<file path="src/rtl/clk_div_pow2.sv">
// clk_div_pow2: free-running power-of-two clock divider with wrap strobe and raw count
module clk_div_pow2 #(
    parameter int WIDTH = 8
) (
    input  logic             clk,
    input  logic             reset,
    input  logic             en,
    output logic             clk_out,
    output logic             tick,
    output logic [WIDTH-1:0] count
);
    logic [WIDTH-1:0] cnt = '0;
    // Counter register: reset beats enable; the natural WIDTH-bit wrap ends each period
    always_ff @(posedge clk)
        if (!reset) cnt <= '0;
        else if (en) cnt <= cnt + WIDTH'(1);
    assign count   = cnt;
    assign clk_out = cnt[WIDTH-1];
    assign tick    = en & (&cnt);
endmodule

</file>
<file path="config.mk">
export PLATFORM = ihp-sg13g2
export DESIGN_NAME = clk_div_pow2
export DESIGN_NICKNAME = d
export VERILOG_FILES = /design/src/rtl/clk_div_pow2.sv
export SDC_FILE = /design/constraint.sdc
export NUM_CORES = 1
export LEC_CHECK = 0
export BUFFER_PORTS_ARGS = -buffer_cell sg13g2_buf_2
export CORE_AREA = 20 20 83 86
export CTS_BUF_LIST = sg13g2_buf_16
export DETAILED_ROUTE_END_ITERATION = 6
export DIE_AREA = 0 0 103 106
export PLACE_DENSITY = 0.37
export SETUP_SLACK_MARGIN = 0.5
export SYNTH_ARGS = -nofsm -noshare
export SYNTH_HDL_FRONTEND = slang
export SYNTH_SLANG_ARGS = --single-unit
</file>
<file path="constraint.sdc">
create_clock -name clk -period 3.5 [get_ports clk]
set_clock_uncertainty 0.1 [all_clocks]
set_input_delay 1.05 -clock clk [delete_from_list [all_inputs] [get_ports clk]]
set_output_delay 1.05 -clock clk [all_outputs]
set_load 0.03 [all_outputs]
</file>
[Yosys cells after proc, flatten, opt, wreduce, memory -nomap -nowiden]
Index checks and enable logic that the tools add are counted.
Cells by class
  add/subtract/negate cells: 1
  bitwise operators: 1
  reductions and logical operators: 1
Operators with widths (number)
  adder 8 x 1 -> 8 bit, second input constant: 1
  AND reduction 8 bit: 1
  bitwise AND 1 bit: 1
Storage, ports and cells
  flip-flop bits (word level): 8
  input bits: 3
  output and inout port bits: 10
  word-level logic and storage cells: 4

[Longest topological paths before layout]
Gate-level depths: netlist of run 1.
  word-level depth: 2
  depth in mapped cells: 4
  depth with buffers taken out: 3

[Least setup slack after synthesis of run 1]
Ideal clock, no wire load.
  path type: input port to output port
  start point: in en
  end point: out tick
  data arrival time: 1567 ps
  required time: 2350 ps
  slack: 783 ps
  stages: 4
  buffers on the path: 1
  path through: nand4_1 -> buf_4 -> nor3_2 -> and3_1
On the way
  word-level cells in the longest chain between the ends: 1
RTL lines
  from (decl): line 7  | input logic en,
  bitwise AND 1 bit: line 19  | assign tick = en & (&cnt);
  to (decl): line 9  | output logic tick,
Every way passes these cells.

[Worst setup path after layout of run 1]
Ends and elaborated chain as after synthesis.

==> results of run 1 <==
[worst max-delay path: stages]
cell and delay [ns]:
buf_2 0.07, nand4_1 0.17, nor3_2 0.14, and3_1 0.15, buf_2 0.11
[worst min-delay path by stage]
stage	cells after the start	slack, ns	endpoint	startpoint
6_report	2	0.24	count[7]	count[7]
5_1_grt	2	0.27	count[2]	count[2]
4_1_cts	2	0.24	count[7]	count[7]
3_5_place_dp	2	0.24	count[7]	count[7]
3_3_place_gp	2	0.24	count[0]	count[0]
2_1_floorplan	2	0.30	count[7]	count[7]
[layout make-up]
| cell class | count | area [um2] |
|---|---|---|
| clock buffer | 3 | 136 |
| fill | 269 | 2760 |
| inverter | 3 | 16.3 |
| multi-input combinational | 27 | 294 |
| sequential | 8 | 392 |
| tie | 8 | 58.1 |
| timing repair buffer | 13 | 116 |
[per-layer routing]
layer   global-route usage  wire length, um  up-vias
Metal3              0.0267              497        0
Metal1                   -                -      176
Metal2              0.0570              839      122
Metal4                   0                0        0
Metal5                   0                0        -
[placed cells by master (no fill, tap or decap), types with 2 or more instances in the layout]
cell,n
a21oi_1,3
buf_16,3
buf_2,12
dfrbpq_1,8
inv_1,3
nand2_1,2
nand4_1,2
nor2_1,5
o21ai_1,3
or3_2,3
tiehi,8
xnor2_1,2
xor2_1,2
[through the flow]
stage / hold slack, ns / cells / util / worst slack [ns] / instance area (um2)
after floorplan: 0.296 / 48 / - / 0.783 / 782
after global placement: 0.240 / 59 / 0.232 / 0.647 / 876
after detailed placement: 0.235 / 59 / 0.232 / 0.645 / 876
after CTS: 0.243 / 62 / 0.268 / 0.645 / 1010
after global routing: 0.273 / 62 / 0.268 / 0.596 / 1010
final: 0.241 / 62 / 0.268 / 0.650 / 1010
[cells by family (layout without fill, tap and decap cells)]
family	count (synthesis)	count (layout)	synth area share
AOI/OAI and AO/OA	6	6	0.0744
xor gates and xnor gates	4	4	0.0794
buffers and inverters	5	19	0.0521
DFF	8	8	0.536
muxes	1	1	0.0248
other	1	8	0.00993
and+or+nand+nor	16	16	0.223
[power breakdown]
group	internal (uW)	switching, uW	total, uW
combinational	3.37	6.12	9.50
clock	124	31.9	156
sequential	127	1.69	129
total	255	39.7	295
==> flow_metrics.env, run 1 <==
export IMPL_detail_route_antenna_nets=0
export IMPL_core_region_area_um2=3770
export IMPL_regToRegSetupSlack_ns=2.39
export IMPL_cts_tree="built"
export IMPL_clk_pin_slew_ns=0.02
export IMPL_n_antenna_cell=0
export IMPL_synth_common_cells="dfrbpq_1, nor2_1"
export IMPL_first_pass_iters=3
export IMPL_synth_warning_count=1
export IMPL_wl_mm=1.34
export IMPL_grt_overflow=0
export IMPL_netlist_area_um2=731
export IMPL_drt_initial_drc_count=10
export IMPL_max_freq_mhz=351
export IMPL_path_max_fanout=4
export IMPL_clockBufferDepth=2
export IMPL_drv_slew=0
export IMPL_clock_sinks=8
export IMPL_via_count=298
export IMPL_die_h_um=106
export IMPL_ys_types=18
export IMPL_synth_top_area_share=0.536
export IMPL_clk_latency_ns=0.12
export IMPL_cts_resized=0
export IMPL_tns_ns=0
export IMPL_yosysSeqAreaShare=0.536
export IMPL_p_leak_uw=0.176
export IMPL_max_slew_margin_rel=0.925
export IMPL_r2r_end="count[5]"
export IMPL_hold_buffers=0
export IMPL_root_buffer="buf_16"
export IMPL_wire_per_inst_um=21.5
export IMPL_cts_made_buffers=3
export IMPL_setup_violations=0
export IMPL_largest_register_ffs=8
export IMPL_synthCells=41
export IMPL_worstPathRequired_ns=2.35
export IMPL_power_density_nw_per_um2=291
export IMPL_die_w_um=103
export IMPL_ys_flop_type="dfrbpq_1"
export IMPL_grt_pass1_wl_mm=2.10
export IMPL_reg2reg_depth=4
export IMPL_synth_avg_cell_area_um2=17.8
export IMPL_rsz0062_at_grt="no"
export IMPL_grt_pass1_vias=329
export IMPL_yosysTopAreaCell="dfrbpq_1"
export IMPL_die_area_um2=10900
export IMPL_irDropWorstVdd_mv=0.584
export IMPL_via_per_inst=4.81
export IMPL_worstSetupStartpointType="input pin"
export IMPL_rows=16
export IMPL_outcome="completed"
export IMPL_fin_crit_sh=0.814
export IMPL_crit_arrival_ns=1.70
export IMPL_worst_pin_slew_ns=0.187
export IMPL_gp_congestion=0.485
export IMPL_hold_viol=0
export IMPL_fin_total_pwr_uw=295
export IMPL_gr_usage_all_layers=0.0197
export IMPL_pin_count=13
export IMPL_endpoint_kind="primary output"
export IMPL_port_buffer_count=12
export IMPL_reg2reg_from="count[1]"
export IMPL_tap_cells=0
export IMPL_drive_gt1_frac=0.306
export IMPL_final_nets=67
export IMPL_grt_max_degree=9
export IMPL_dp_hpwl_mm=1.04
export IMPL_fin_crit_ns=2.85
export IMPL_drc_errors=0
export IMPL_hold_class="flip-flop to flip-flop"
export IMPL_worstSetupPathType="input pin to primary output"
export IMPL_maxCapViolCount=0
export IMPL_ys_ff_latch=8
export IMPL_synth_area_leaders="dfrbpq_1, or3_2, nor2_1"
export IMPL_cts_setup_buffers=0
export IMPL_critPathLaunch="en"
export IMPL_post_synth_top_count_cell="dfrbpq_1"
export IMPL_drv_fanout=0
export IMPL_antenna_found_initial=0
export IMPL_critPathCapture="tick"
export IMPL_htreeDepth=1
export IMPL_area_growth_pct=38.5
export IMPL_initial_core_util=0.194
No activity file was read; power rests on OpenSTA's default activity.
==> run 2: changes to the inputs <==
ABC_AREA = 1   (was unset)
clock period = 2.34 ns   (was 3.5 ns; I/O delays follow)
==> run 2 against run 1 <==
Register-to-register slack got worse by 1.1 ns. Global-route usage decreased by 0.087 points. Total power increased by 50%. Critical path type unchanged. Clock-buffer cell count unchanged. Routed wire length decreased by 2.5%. Non-clock buffer count increased by 4. Via count increased by 10%. Highest routed layer unchanged. Sequential share of layout area decreased by 2.5 points. First-iteration DRC count decreased by 20%. Clock power increased by 50%. Flip-flop and latch count unchanged. Combinational power increased by 76%.
==> flow_metrics.env, run 2 <==
export IMPL_worst_pin_slew_ns=0.150
export IMPL_hold_viol=0
export IMPL_rows=16
export IMPL_clk_pin_slew_ns=0.02
export IMPL_setup_violations=0
export IMPL_post_synth_top_count_cell="nor2_1"
export IMPL_grt_pass1_vias=348
export IMPL_tap_cells=0
export IMPL_first_pass_iters=2
export IMPL_via_count=329
export IMPL_fin_total_pwr_uw=441
export IMPL_clock_sinks=8
export IMPL_grt_max_degree=6
export IMPL_drv_slew=0
export IMPL_core_region_area_um2=3770
export IMPL_yosysTopAreaCell="dfrbpq_1"
export IMPL_detail_route_antenna_nets=0
export IMPL_outcome="completed"
export IMPL_endpoint_kind="primary output"
export IMPL_clk_latency_ns=0.12
export IMPL_top_usage_layer="Metal2"
export IMPL_ys_types=14
export IMPL_final_nets=76
export IMPL_use_metal2=0.0386
export IMPL_synth_common_cells="nor2_1, dfrbpq_1, inv_1"
export IMPL_power_density_nw_per_um2=408
export IMPL_ys_ff_latch=8
export IMPL_p_leak_uw=0.174
export IMPL_cts_made_buffers=3
export IMPL_cts_tree="built"
export IMPL_worstSetupStartpointType="input pin"
export IMPL_synth_area_leaders="dfrbpq_1, nor2_1, nor3_1"
export IMPL_grt_use_metal3=0.0369
export IMPL_ys_flop_type="dfrbpq_1"
export IMPL_pin_count=13
export IMPL_synthCells=45
export IMPL_max_slew_margin_rel=0.940
export IMPL_grt_use_metal4=0
export IMPL_max_freq_mhz=501
export IMPL_hold_class="flip-flop to flip-flop"
export IMPL_drv_fanout=0
export IMPL_crit_arrival_ns=1.19
export IMPL_path_max_fanout=2
export IMPL_antenna_found_initial=0
export IMPL_clockBufferDepth=2
export IMPL_n_antenna_cell=0
export IMPL_port_buffer_count=12
export IMPL_post_dp_cell_area_um2=865
export IMPL_htreeDepth=1
export IMPL_grt_overflow=0
export IMPL_worstPathRequired_ns=1.54
export IMPL_wire_per_inst_um=18.4
export IMPL_drc_errors=0
export IMPL_maxCapViolCount=0
export IMPL_die_w_um=103
export IMPL_gp_congestion=0.490
export IMPL_hold_buffers=0
export IMPL_die_area_um2=10900
export IMPL_synth_avg_cell_area_um2=15.4
export IMPL_yosysSeqAreaShare=0.567
export IMPL_die_h_um=106
export IMPL_root_buffer="buf_16"
export IMPL_rsz0062_at_grt="yes"
export IMPL_drt_initial_drc_count=8
export IMPL_irDropWorstVdd_mv=6.31
export IMPL_fin_crit_sh=0.852
export IMPL_largest_register_ffs=8
export IMPL_synth_top_area_share=0.567
export IMPL_netlist_area_um2=691
export IMPL_via_per_inst=4.63
export IMPL_area_growth_pct=56.4
export IMPL_gr_usage_all_layers=0.0189
export IMPL_fin_crit_ns=1.99
export IMPL_final_common_cell="buf_2"
export IMPL_most_common_layout_cells="buf_2, nor2_1, dfrbpq_1, tiehi"
export IMPL_wl_mm=1.30
export IMPL_design_area_um2=1080
export IMPL_drive_gt1_frac=0.282
export IMPL_worstSetupPathType="input pin to primary output"
export IMPL_final_core_util=0.287
export IMPL_grt_pass1_wl_mm=2.09
export IMPL_initial_core_util=0.183
export IMPL_tns_ns=0
export IMPL_synth_warning_count=1
export IMPL_dp_hpwl_mm=1.04
run 2: cell count changes after synthesis, moves of 3 or more:
cell | previous run | this run
or3_2 | 3 | 0
nand2_1 | 2 | 5
a21oi_1 | 3 | 0
nor3_1 | 0 | 5
nor2_1 | 5 | 9
inv_1 | 3 | 7
run 2: cell families after synthesis:
family	count (synthesis)	synth area share
buffers and inverters	8	0.0656
and+or+nand+nor	27	0.344
other	1	0.0105
AOI/OAI and AO/OA	1	0.0131
DFF	8	0.567
run 2: path summary, 6_finish.rpt:
path,slack [ns],start,cells past startpoint,endpoint
worst min-delay path,0.21,count[2],2,count[2]
worst min register to register,0.21,count[2],2,count[2]
worst max register to register,1.26,count[1],6,count[7]
worst max-delay path,0.35,en,6,tick
run 2: what timing repair did:
action,in CTS,in global routing
setup buffers,1,3
setup endpoints to repair,1,1
pin swaps,2,2
gates cloned,0,0
gates resized for setup,5,0
run 2: per-layer routing:
| metal | up-vias | routed length [um] | share of wire |
|---|---|---|---|
| Metal1 | 193 | - | - |
| Metal2 | 136 | 596 | 0.46 |
| Metal3 | 0 | 706 | 0.54 |
| Metal4 | 0 | 0 | 0 |
| Metal5 | - | 0 | 0 |
run 2: cell type report:
| type | count | area [um2] |
|---|---|---|
| tie cells | 8 | 58.1 |
| flip-flops and latches | 8 | 392 |
| multi-input cells | 28 | 247 |
| clock buffers | 3 | 136 |
| inverters | 7 | 52.6 |
| fillers | 259 | 2690 |
| repair buffers | 17 | 196 |
run 2: stage by stage:
stage	hold slack (ns)	std cells	setup slack (ns)
floorplan	0.280	52	0.396
global placement	0.216	64	0.253
detailed placement	0.213	64	0.257
CTS	0.220	68	0.344
global route	0.247	71	0.280
finish	0.213	71	0.346
run 2: worst max-delay path, cell delays in order:
cell and delay, ns:
buf_16 0.05, inv_8 0.02, nor3_2 0.10, nand4_1 0.18
inv_2 0.06, buf_8 0.08
run 2: power by group:
part           internal (uW)  switching [uW]
sequential               189            1.45
combinational           7.56            9.16
clock                    186            48.2
total                    382            58.8
